--- config.mk ---
export PLATFORM = ihp-sg13g2
export DESIGN_NAME = sequenciador_ciclos_flat
export DESIGN_NICKNAME = d
export VERILOG_FILES = /design/src/rtl/mips_pkg.sv /design/src/rtl/sequenciador_ciclos_if.sv /design/src/rtl/sequenciador_ciclos_calc_endereco.sv /design/src/rtl/sequenciador_ciclos.sv /design/src/flat_wrapper.sv
export SDC_FILE = /design/constraint.sdc
export NUM_CORES = 1
export LEC_CHECK = 0
export ABC_AREA = 1
export BUFFER_PORTS_ARGS = -buffer_cell sg13g2_buf_4
export CORE_AREA = 20 20 160 163
export CTS_CLUSTER_SIZE = 8
export DETAILED_ROUTE_END_ITERATION = 16
export DIE_AREA = 0 0 180 183
export PLACE_DENSITY = 0.89
export SLEW_MARGIN = 5
export SYNTH_ARGS = -nofsm -noshare
export SYNTH_HDL_FRONTEND = slang
export SYNTH_HIERARCHICAL = 1
export SYNTH_SLANG_ARGS = --single-unit
--- constraint.sdc ---
create_clock -name clk -period 3.1 [get_ports clk]
set_input_delay 0.62 -clock clk [delete_from_list [all_inputs] [get_ports clk]]
set_output_delay 0.62 -clock clk [all_outputs]
set_load 0.02 [all_outputs]
--- src/rtl/mips_pkg.sv ---
// rtl/mips_pkg.sv - step codes and datapath constants shared by the MIPS sequencer
package mips_pkg;

    localparam int LARGURA_END   = 32;
    localparam int INCREMENTO_PC = 4;

    typedef enum logic [3:0] {
        PASSO_IDLE   = 4'd0,
        PASSO_PC     = 4'd1,
        PASSO_BUSCA  = 4'd2,
        PASSO_DECOD  = 4'd3,
        PASSO_EXEC   = 4'd4,
        PASSO_ESCR   = 4'd5,
        PASSO_PARADO = 4'd15
    } passo_t;

endpackage

--- src/rtl/sequenciador_ciclos_if.sv ---
// rtl/sequenciador_ciclos_if.sv - fetch request/ready handshake with instruction memory
interface sequenciador_ciclos_if;
    import mips_pkg::*;

    logic                   busca;
    logic                   mem_pronto;
    logic [LARGURA_END-1:0] mem_dado;

    modport master (output busca, input mem_pronto, input mem_dado);
    modport slave  (input busca, output mem_pronto, output mem_dado);

endinterface

--- src/rtl/sequenciador_ciclos_calc_endereco.sv ---
// rtl/sequenciador_ciclos_calc_endereco.sv - combinational next-address mux; jr path under SEQ_JR_EN
module calc_endereco #(
    parameter int LARGURA = 32,
    parameter int PASSO   = 4
) (
    input  logic [LARGURA-1:0] endAtual,
    input  logic [LARGURA-1:0] instrucao,
    input  logic [LARGURA-1:0] regA,
    input  logic               desvio,
    input  logic               salto,
    input  logic               jr,
    output logic [LARGURA-1:0] endCalc
);

    logic [LARGURA-1:0] end_seq;
    logic [LARGURA-1:0] end_mais4;
    logic [LARGURA-1:0] desloc;
    logic [LARGURA-1:0] end_desvio;
    logic [LARGURA-1:0] end_salto;
    logic               unused_bits;

    always_comb begin
        end_seq    = endAtual + LARGURA'(PASSO);
        end_mais4  = endAtual + LARGURA'(4);
        desloc     = {{(LARGURA-18){instrucao[15]}}, instrucao[15:0], 2'b00};
        end_desvio = end_mais4 + desloc;
        // jump keeps the region bits of PC+4 and replaces the rest with the word index
        end_salto  = {end_mais4[LARGURA-1 -: 4], instrucao[25:0], 2'b00};
    end

`ifdef SEQ_JR_EN
    always_comb begin
        if (jr)          endCalc = {regA[LARGURA-1:2], 2'b00};
        else if (salto)  endCalc = end_salto;
        else if (desvio) endCalc = end_desvio;
        else             endCalc = end_seq;
    end
    assign unused_bits = ^{instrucao[LARGURA-1:26], regA[1:0]};
`else
    always_comb begin
        if (salto)       endCalc = end_salto;
        else if (desvio) endCalc = end_desvio;
        else             endCalc = end_seq;
    end
    assign unused_bits = ^{instrucao[LARGURA-1:26], regA, jr};
`endif

endmodule

--- src/rtl/sequenciador_ciclos.sv ---
// rtl/sequenciador_ciclos.sv - multi-cycle step sequencer and PC next-address register (SEQ_JR_EN enables jr)
module sequenciador_ciclos #(
    parameter int LARGURA  = mips_pkg::LARGURA_END,
    parameter int PASSO_PC = mips_pkg::INCREMENTO_PC
) (
    input  logic                  clk,
    input  logic                  reset,
    input  logic [LARGURA-1:0]    endAtual,
    sequenciador_ciclos_if.master mem,
    input  logic                  desvio,
    input  logic                  salto,
    input  logic                  parar,
    input  logic [LARGURA-1:0]    regA,
    input  logic                  jr,
    output logic [3:0]            cont,
    output logic [LARGURA-1:0]    endProximo,
    output logic [LARGURA-1:0]    instrucao,
    output logic                  parado
);

    mips_pkg::passo_t   cont_q, cont_d;
    logic [LARGURA-1:0] end_proximo_q, end_proximo_d;
    logic [LARGURA-1:0] instrucao_q, instrucao_d;
    logic               busca_q, busca_d;
    logic               parado_q, parado_d;
    logic [LARGURA-1:0] end_calc;

    calc_endereco #(
        .LARGURA (LARGURA),
        .PASSO   (PASSO_PC)
    ) u_calc (
        .endAtual  (endAtual),
        .instrucao (instrucao_q),
        .regA      (regA),
        .desvio    (desvio),
        .salto     (salto),
        .jr        (jr),
        .endCalc   (end_calc)
    );

    always_comb begin
        cont_d        = cont_q;
        end_proximo_d = end_proximo_q;
        instrucao_d   = instrucao_q;
        busca_d       = busca_q;
        parado_d      = parado_q;
        case (cont_q)
            mips_pkg::PASSO_IDLE, mips_pkg::PASSO_PC: begin
                cont_d  = mips_pkg::PASSO_BUSCA;
                busca_d = 1'b1;
            end
            mips_pkg::PASSO_BUSCA: begin
                if (mem.mem_pronto) begin
                    cont_d      = mips_pkg::PASSO_DECOD;
                    busca_d     = 1'b0;
                    instrucao_d = mem.mem_dado;
                end
            end
            mips_pkg::PASSO_DECOD: cont_d = mips_pkg::PASSO_EXEC;
            mips_pkg::PASSO_EXEC: begin
                cont_d        = mips_pkg::PASSO_ESCR;
                end_proximo_d = end_calc;
            end
            mips_pkg::PASSO_ESCR: begin
                if (parar) begin
                    cont_d   = mips_pkg::PASSO_PARADO;
                    parado_d = 1'b1;
                end else begin
                    cont_d   = mips_pkg::PASSO_PC;
                end
            end
            mips_pkg::PASSO_PARADO: cont_d = mips_pkg::PASSO_PARADO;
            default: begin
                cont_d   = mips_pkg::PASSO_IDLE;
                busca_d  = 1'b0;
                parado_d = 1'b0;
            end
        endcase
    end

    always_ff @(posedge clk) begin
        if (reset) begin
            cont_q        <= mips_pkg::PASSO_IDLE;
            end_proximo_q <= '0;
            instrucao_q   <= '0;
            busca_q       <= 1'b0;
            parado_q      <= 1'b0;
        end else begin
            cont_q        <= cont_d;
            end_proximo_q <= end_proximo_d;
            instrucao_q   <= instrucao_d;
            busca_q       <= busca_d;
            parado_q      <= parado_d;
        end
    end

    assign cont       = cont_q;
    assign endProximo = end_proximo_q;
    assign instrucao  = instrucao_q;
    assign parado     = parado_q;
    assign mem.busca  = busca_q;

endmodule

--- src/flat_wrapper.sv ---
// flat-port wrapper written by rule: the top's interface ports become plain ports
module sequenciador_ciclos_flat 
#(
    parameter int LARGURA  = mips_pkg::LARGURA_END,
    parameter int PASSO_PC = mips_pkg::INCREMENTO_PC
)
  (clk, reset, endAtual, desvio, salto, parar, regA, jr, cont, endProximo, instrucao, parado, mem_busca, mem_mem_pronto, mem_mem_dado);
  sequenciador_ciclos_if mem_i ();
  input  logic clk;
  input  logic reset;
  input  logic [LARGURA-1:0] endAtual;
  input  logic desvio;
  input  logic salto;
  input  logic parar;
  input  logic [LARGURA-1:0] regA;
  input  logic jr;
  output logic [3:0] cont;
  output logic [LARGURA-1:0] endProximo;
  output logic [LARGURA-1:0] instrucao;
  output logic parado;
  output wire logic [$bits(mem_i.busca)-1:0] mem_busca;
  input wire logic [$bits(mem_i.mem_pronto)-1:0] mem_mem_pronto;
  input wire logic [$bits(mem_i.mem_dado)-1:0] mem_mem_dado;
  assign mem_busca = mem_i.busca;
  assign mem_i.mem_pronto = mem_mem_pronto;
  assign mem_i.mem_dado = mem_mem_dado;
  sequenciador_ciclos #(.LARGURA(LARGURA), .PASSO_PC(PASSO_PC)) u_core (.clk(clk), .reset(reset), .endAtual(endAtual), .mem(mem_i), .desvio(desvio), .salto(salto), .parar(parar), .regA(regA), .jr(jr), .cont(cont), .endProximo(endProximo), .instrucao(instrucao), .parado(parado));
endmodule
==> results by group, run 1 <==
Clock network
  – Hold Buf Count CTS: 0
  – CTS buffer count: 17
  – Clock latency at the later pin of the worst-skew pair: 0.29 ns
  – # clock sinks: 70
  – Worst-path clk slew: 0.03 ns
  – Clock H-tree levels: 4
  – Clock root buffer: buf_8
  – Max clock buf depth: 2
  – CTS tree: built

Power
  – Worst vdd ir: 12.5 mV
  – Pleak: 463 nW
  – P per Cell Area: 212 mW/mm²
  – Total Power: 2.98 mW

Cells and area
  – Share of layout cells above drive strength 1: 21.2%
  – Post-Layout Inst Area: 0.0140 mm²
  – Area delta synth->final: 49.2%
  – Layout Utilization: 71.8%
  – Layout Nets: 1,255
  – Ant. Diodes: 0

Yosys
  – Multiplexer area fraction after synthesis: 0%
  – Top FF cell, synth: dfrbpq_1
  – Syn avg cell area: 12.2 µm²
  – Distinct cells, synth: 31
  – Most common cell in the synthesized netlist: inv_1
  – Xor-xnor portion of the synthesized cell area: 5.40%
  – Largest family of logic cells by synthesized area: simple AND/OR/NAND/NOR gates
  – FF+latch count, synth: 70
  – Compound-Gate Fraction of Synth Area: 20.3%
  – Mapped Area: 0.00941 mm²
  – Cell count after synthesis: 770
  – Yosys warns: 5
  – Post-synthesis simple-gate area fraction: 26.0%
  – Synth top area share: 36.4%
  – Leading area contributor after synthesis: dfrbpq_1
  – Sequential fraction of the synthesis area: 36.4%
  – Most frequent cells after synthesis: inv_1, nand2_1, o21ai_1
  – Synth top area cells: dfrbpq_1, o21ai_1, nand2_1

Drt
  – ANT nets after route: 0
  – DRC: 0
  – Vias: 6,334
  – DR iter-0 viols: 449
  – Detailed-route wire length per cell: 21.5 µm
  – Drt first pass iters: 4
  – Final WL: 24.9 mm
  – Via-per-instance ratio: 5.46

Setup path
  – Worst Path Max Fanout: 3
  – CP max stage delay: 0.20 ns
  – Critical path type: in2reg
  – Crit start category: input pin
  – WP data arrival: 3.27 ns
  – Most used cell, CP: nand2_2
  – Req. time, crit path: 3.27 ns
  – Worst Setup SP: endAtual[3]
  – Setup crit end kind: flop
  – Reg-to-Reg Start: u_core/instrucao[0]
  – Slowest-stage cell, CP: nand4_1

Global route
  – Initial antenna violation count: 0
  – Metal2 usage: 26.3%
  – Total grt overflow: 0
  – Number of global-route vias before repair: 5,745
  – Metal3 Usage GRT: 14.1%
  – GRT Util Overall: 9.76%
  – Grt peak-use layer: Metal2
  – Largest net degree at the start of global routing: 17
  – Global-route wire length before repair: 36.9 mm
  – GR Layer Usage Metal4: 0.166%

Placement
  – Area post-placement: 0.0128 mm²
  – PortBufs: 139
  – HPWL Detailed: 18.9 mm
  – Gp weighted congestion: 0.547

Flow run
  – Max-Cap Viols: 0

STA
  – Minimum clock period after layout: 3.10 ns
  – Max-fanout violation count: 1
  – RSZ-0062 raised after global routing: true
  – Worst relative slew slack: 87.6%
  – Fin crit share: 100%
  – Slew Limit Fails: 0
  – Worst setup margin: -0.00212 ns
  – Least-Margin Pin Slew: 0.311 ns
  – Fmax: 0.322 GHz
  – Hold Vio Cnt, Final: 0
  – Skew final: 0.00489 ns
  – Final setup fails: 1

Die
  – Tapcells: 0
  – Die area: 0.0329 mm²
  – IO Count: 173
  – Initial core utilization: 48.2%
  – Die W: 180 µm
  – Core Area: 0.0195 mm²
  – Die Ht: 183 µm
  – Num rows: 37

Run status
  – Failing checks: fanout limit, setup timing
  – Status: finished, violations left

Hold path
  – Hold_sp: u_core/endProximo[31]
  – Hold Crit Class: reg2reg
==> path summary, 6_finish.rpt <==
kind,slack [ns],endpoint,cells past startpoint
setup / recovery,-0.002,u_core/endProximo[30],29
hold / removal,0.29,u_core/endProximo[31],2
setup reg to reg,0.50,u_core/endProximo[30],35
hold reg to reg,0.29,u_core/endProximo[31],2
==> power by group <==
part	internal (mW)	switching, mW
Clock	0.781	0.334
Combinational	0.246	0.301
Sequential	1.29	0.0284
==> kinds of logic (layout without fill, tap and decap cells) <==
kind of cell,after synthesis,in the layout
DFF,70,70
and+or+nand+nor,291,291
xor gates and xnor gates,35,35
other,1,70
buffers and inverters,170,491
AOI/OAI and AO/OA,203,203
==> cell usage in the layout, fill, tap and decap left out, drive strengths merged <==
cell    synthesis  routed
and2            2       2
inv           138     148
o21ai          93      93
xnor2          27      27
tiehi           1      70
or2             3       3
nor2b          15      15
nand3b          1       1
dfrbpq         70      70
nand2         124     124
a221oi          4       4
nor2           62      62
nand2b         28      28
a22oi          18      18
nand3          32      32
nor3           12      12
xor2            8       8
nand4          10      10
buf            32     343
a21o            2       2
a21oi          86      86
and3            2       2
==> sequential cells by signal, indices dropped and copies added, names as in the netlist <==
signal	count
u_core/endProximo	32
u_core/cont	4
u_core/parado	1
u_core/instrucao	32
u_core/mem.busca	1
==> final cells by class <==
cell class	instances	area [µm²]
repair buffers	326	3470
fillers	899	5500
inverters	138	786
clock buffers	17	749
multi-input cells	529	5040
flip-flops and latches	70	3430
clock inverters	10	54.4
tie cells	70	508
==> metrics by stage <==
step	TNS, ns	std cells	hold WS [ns]	worst slack, ns
final	-0.00212	1160	0.287	-0.00212
after global routing	-1.54	1160	0.301	-0.275
after CTS	0	1140	0.291	0.00244
after detailed placement	-2.09	1106	0.283	-0.361
after global placement	-0.725	1106	0.276	-0.171
after floorplan	-0.351	839	0.322	-0.128
==> timing repair <==
action                                  in CTS  in global routing
pin swaps                                    7                 36
endpoints found under the setup margin       4                 10
setup buffers                                7                 24
gates resized for setup                      6                 51
hold endpoints to repair                     0                  0
==> layer usage <==
| metal | share of wire (%) | wire length (µm) |
|---|---|---|
| Metal2 | 52 | 13100 |
| Metal3 | 40 | 9880 |
| Metal4 | 7.7 | 1920 |
| Metal5 | 0.25 | 62 |
==> critical path: cells and delay by family <==
| family | cells | cell delay (ns) |
|---|---|---|
| xor gates and xnor gates | 2 | 0.26 |
| and+or+nand+nor | 21 | 1.83 |
| AOI/OAI and AO/OA | 2 | 0.14 |
| buffers and inverters | 4 | 0.40 |
Power figures use the tool's default switching activity.
==> run 2: changes to the inputs <==
--- a/config.mk
+++ b/config.mk
@@ -12,6 +12,7 @@
 export DETAILED_ROUTE_END_ITERATION = 16
 export DIE_AREA = 0 0 180 183
 export PLACE_DENSITY = 0.89
+export RECOVER_POWER = 25
 export SLEW_MARGIN = 5
 export SYNTH_ARGS = -nofsm -noshare
 export SYNTH_HDL_FRONTEND = slang
==> run 2 against run 1 <==
Effect of this change:
- routed wire length about the same
- critical endpoint unchanged
- design area decreased by 1.2%
- critical path depth unchanged
- the flow still finishes with violations (fanout limit, setup timing)
- count of clock-buffer cells in the layout unchanged
- die area unchanged
- combinational power decreased by 1%
- clock skew decreased by 0.00057 ns
==> results by group, run 2 (synthesized netlist as in run 1, its figures left out) <==
Clock network
  – CTS buffer count: 17
  – Hold Buf Count CTS: 0
  – Clock root buffer: buf_8
  – # clock sinks: 70
  – CTS tree: built
  – Clock latency at the later pin of the worst-skew pair: 0.29 ns
  – Clock H-tree levels: 4
  – Max clock buf depth: 2
  – Worst-path clk slew: 0.03 ns

Setup path
  – Critical path type: in2reg
  – Worst Path Max Fanout: 3
  – CP max stage delay: 0.20 ns
  – Crit start category: input pin
  – Setup crit end kind: flop
  – CP top delay family: simple AND/OR/NAND/NOR gates
  – CP Buf/Inv Count: 4
  – Slowest-stage cell, CP: nand4_1
  – Most used cell, CP: nand2_2
  – Req. time, crit path: 3.27 ns
  – WP data arrival: 3.29 ns

Placement
  – HPWL Detailed: 18.9 mm
  – PortBufs: 139
  – Gp weighted congestion: 0.547
  – Post-Place Cells: 1,106

STA
  – Hold_ws: 0.283 ns
  – Fmax: 0.321 GHz
  – Least-Margin Pin Slew: 0.309 ns
  – Fin crit share: 101%
  – Max-fanout violation count: 1
  – Worst setup margin: -0.0198 ns
  – Slew Limit Fails: 0
  – Hold Vio Cnt, Final: 0
  – RSZ-0062 raised after global routing: true
  – Sum Neg Setup Slack: -0.0280 ns
  – Skew final: 0.00432 ns
  – Final setup fails: 2
  – Worst relative slew slack: 87.7%
  – Minimum clock period after layout: 3.12 ns

Drt
  – DR iter-0 viols: 482
  – Final WL: 24.9 mm
  – Via-per-instance ratio: 5.45
  – Vias: 6,321
  – Drt first pass iters: 5
  – DRC: 0
  – Detailed-route wire length per cell: 21.5 µm
  – ANT nets after route: 0

Flow run
  – Max-Cap Viols: 0

Die
  – Core Area: 0.0195 mm²
  – Die W: 180 µm
  – Initial core utilization: 48.2%
  – Die area: 0.0329 mm²
  – IO Count: 173
  – Die Ht: 183 µm
  – Tapcells: 0
  – Num rows: 37

Cells and area
  – Most common cell after layout, fill and taps aside: buf_1
  – Layout Nets: 1,255
  – Commonest non-fill, non-tap cells in the layout: buf_1, inv_1, buf_4
  – Share of layout cells above drive strength 1: 19.1%
  – Final Non-Filler Cells: 1,160
  – Layout Utilization: 71.0%
  – Ant. Diodes: 0
  – Area delta synth->final: 47.4%

Power
  – Clock Power Share: 37.5%
  – P per Cell Area: 214 mW/mm²
  – Switch Pwr: 0.662 mW
  – Worst vdd ir: 12.5 mV
  – Internal power: 2.31 mW
  – Pleak: 468 nW
  – Reg power frac: 44.3%
  – Total Power: 2.97 mW
  – Switch share: 22.3%
  – Combinational fraction of design power: 18.1%

Hold path
  – Hold Crit Class: reg2reg

Run status
  – Status: finished, violations left
  – Failing checks: fanout limit, setup timing

Global route
  – Number of global-route vias before repair: 5,745
  – Largest net degree at the start of global routing: 17
  – Initial antenna violation count: 0
  – GRT Util Overall: 9.76%
  – Global-route wire length before repair: 36.9 mm
  – Total grt overflow: 0
[run 2: cell count changes in the layout (fill, tap and decap cells not counted)]
cell,previous run,this run
buf_1,172,195
buf_4,136,113
nor2_1,44,45
nor2_2,18,17
[run 2: worst reg2reg max path, delay by kind of cell, from the launching register on]
family / cells / stage delay [ns]
AND/OR/NAND/NOR: 29 / 1.79
AO/OA/AOI/OAI: 4 / 0.38
buffers and inverters: 2 / 0.12
flip-flops: 1 / 0.20
[run 2: worst paths after layout]
| path | start | to | slack (ns) | cells past startpoint |
|---|---|---|---|---|
| worst max-delay path | endAtual[3] | u_core/endProximo[30] | -0.02 | 29 |
| worst min-delay path | u_core/endProximo[15] | u_core/endProximo[15] | 0.28 | 2 |
| worst max register to register | u_core/instrucao[0] | u_core/endProximo[30] | 0.50 | 35 |
| worst min register to register | u_core/endProximo[15] | u_core/endProximo[15] | 0.28 | 2 |
[run 2: power groups by stage]
stage	combinational (mW)	sequential, mW	clock [mW]
global placement	0.483	1.33	0
detailed placement	0.499	1.33	0
finish	0.539	1.32	1.11
CTS	0.509	1.32	1.13
global route	0.590	1.32	1.17
floorplan	0.258	1.35	0
[run 2: layout make-up]
type	instances	area, µm²
clock buffer	17	749
timing repair buffer	326	3300
fill	914	5670
tie	70	508
clock inverter	10	54.4
multi-input combinational	529	5040
inverter	138	786
sequential	70	3430
[run 2: through the flow]
| step | setup WS (ns) | cell area (µm²) |
|---|---|---|
| after floorplan | -0.128 | 9910 |
| after global placement | -0.171 | 12800 |
| after detailed placement | -0.361 | 12800 |
| after CTS | 0.00244 | 13700 |
| after global routing | -0.275 | 13900 |
| final | -0.0198 | 13900 |
[run 2: layer usage]
metal / vias to the layer above / track usage [%] / wire length [µm]
Metal1: 3235 / - / -
Metal2: 2752 / 26.3 / 13100
Metal3: 326 / 14.1 / 9940
Metal4: 8 / 0.166 / 1830
Metal5: - / 0 / 24
[run 2: timing repair]
| item | in CTS | in global routing |
|---|---|---|
| endpoints found under the setup margin | 4 | 10 |
| resized for setup | 6 | 51 |
| pin swaps | 7 | 36 |
| setup buffers | 7 | 24 |
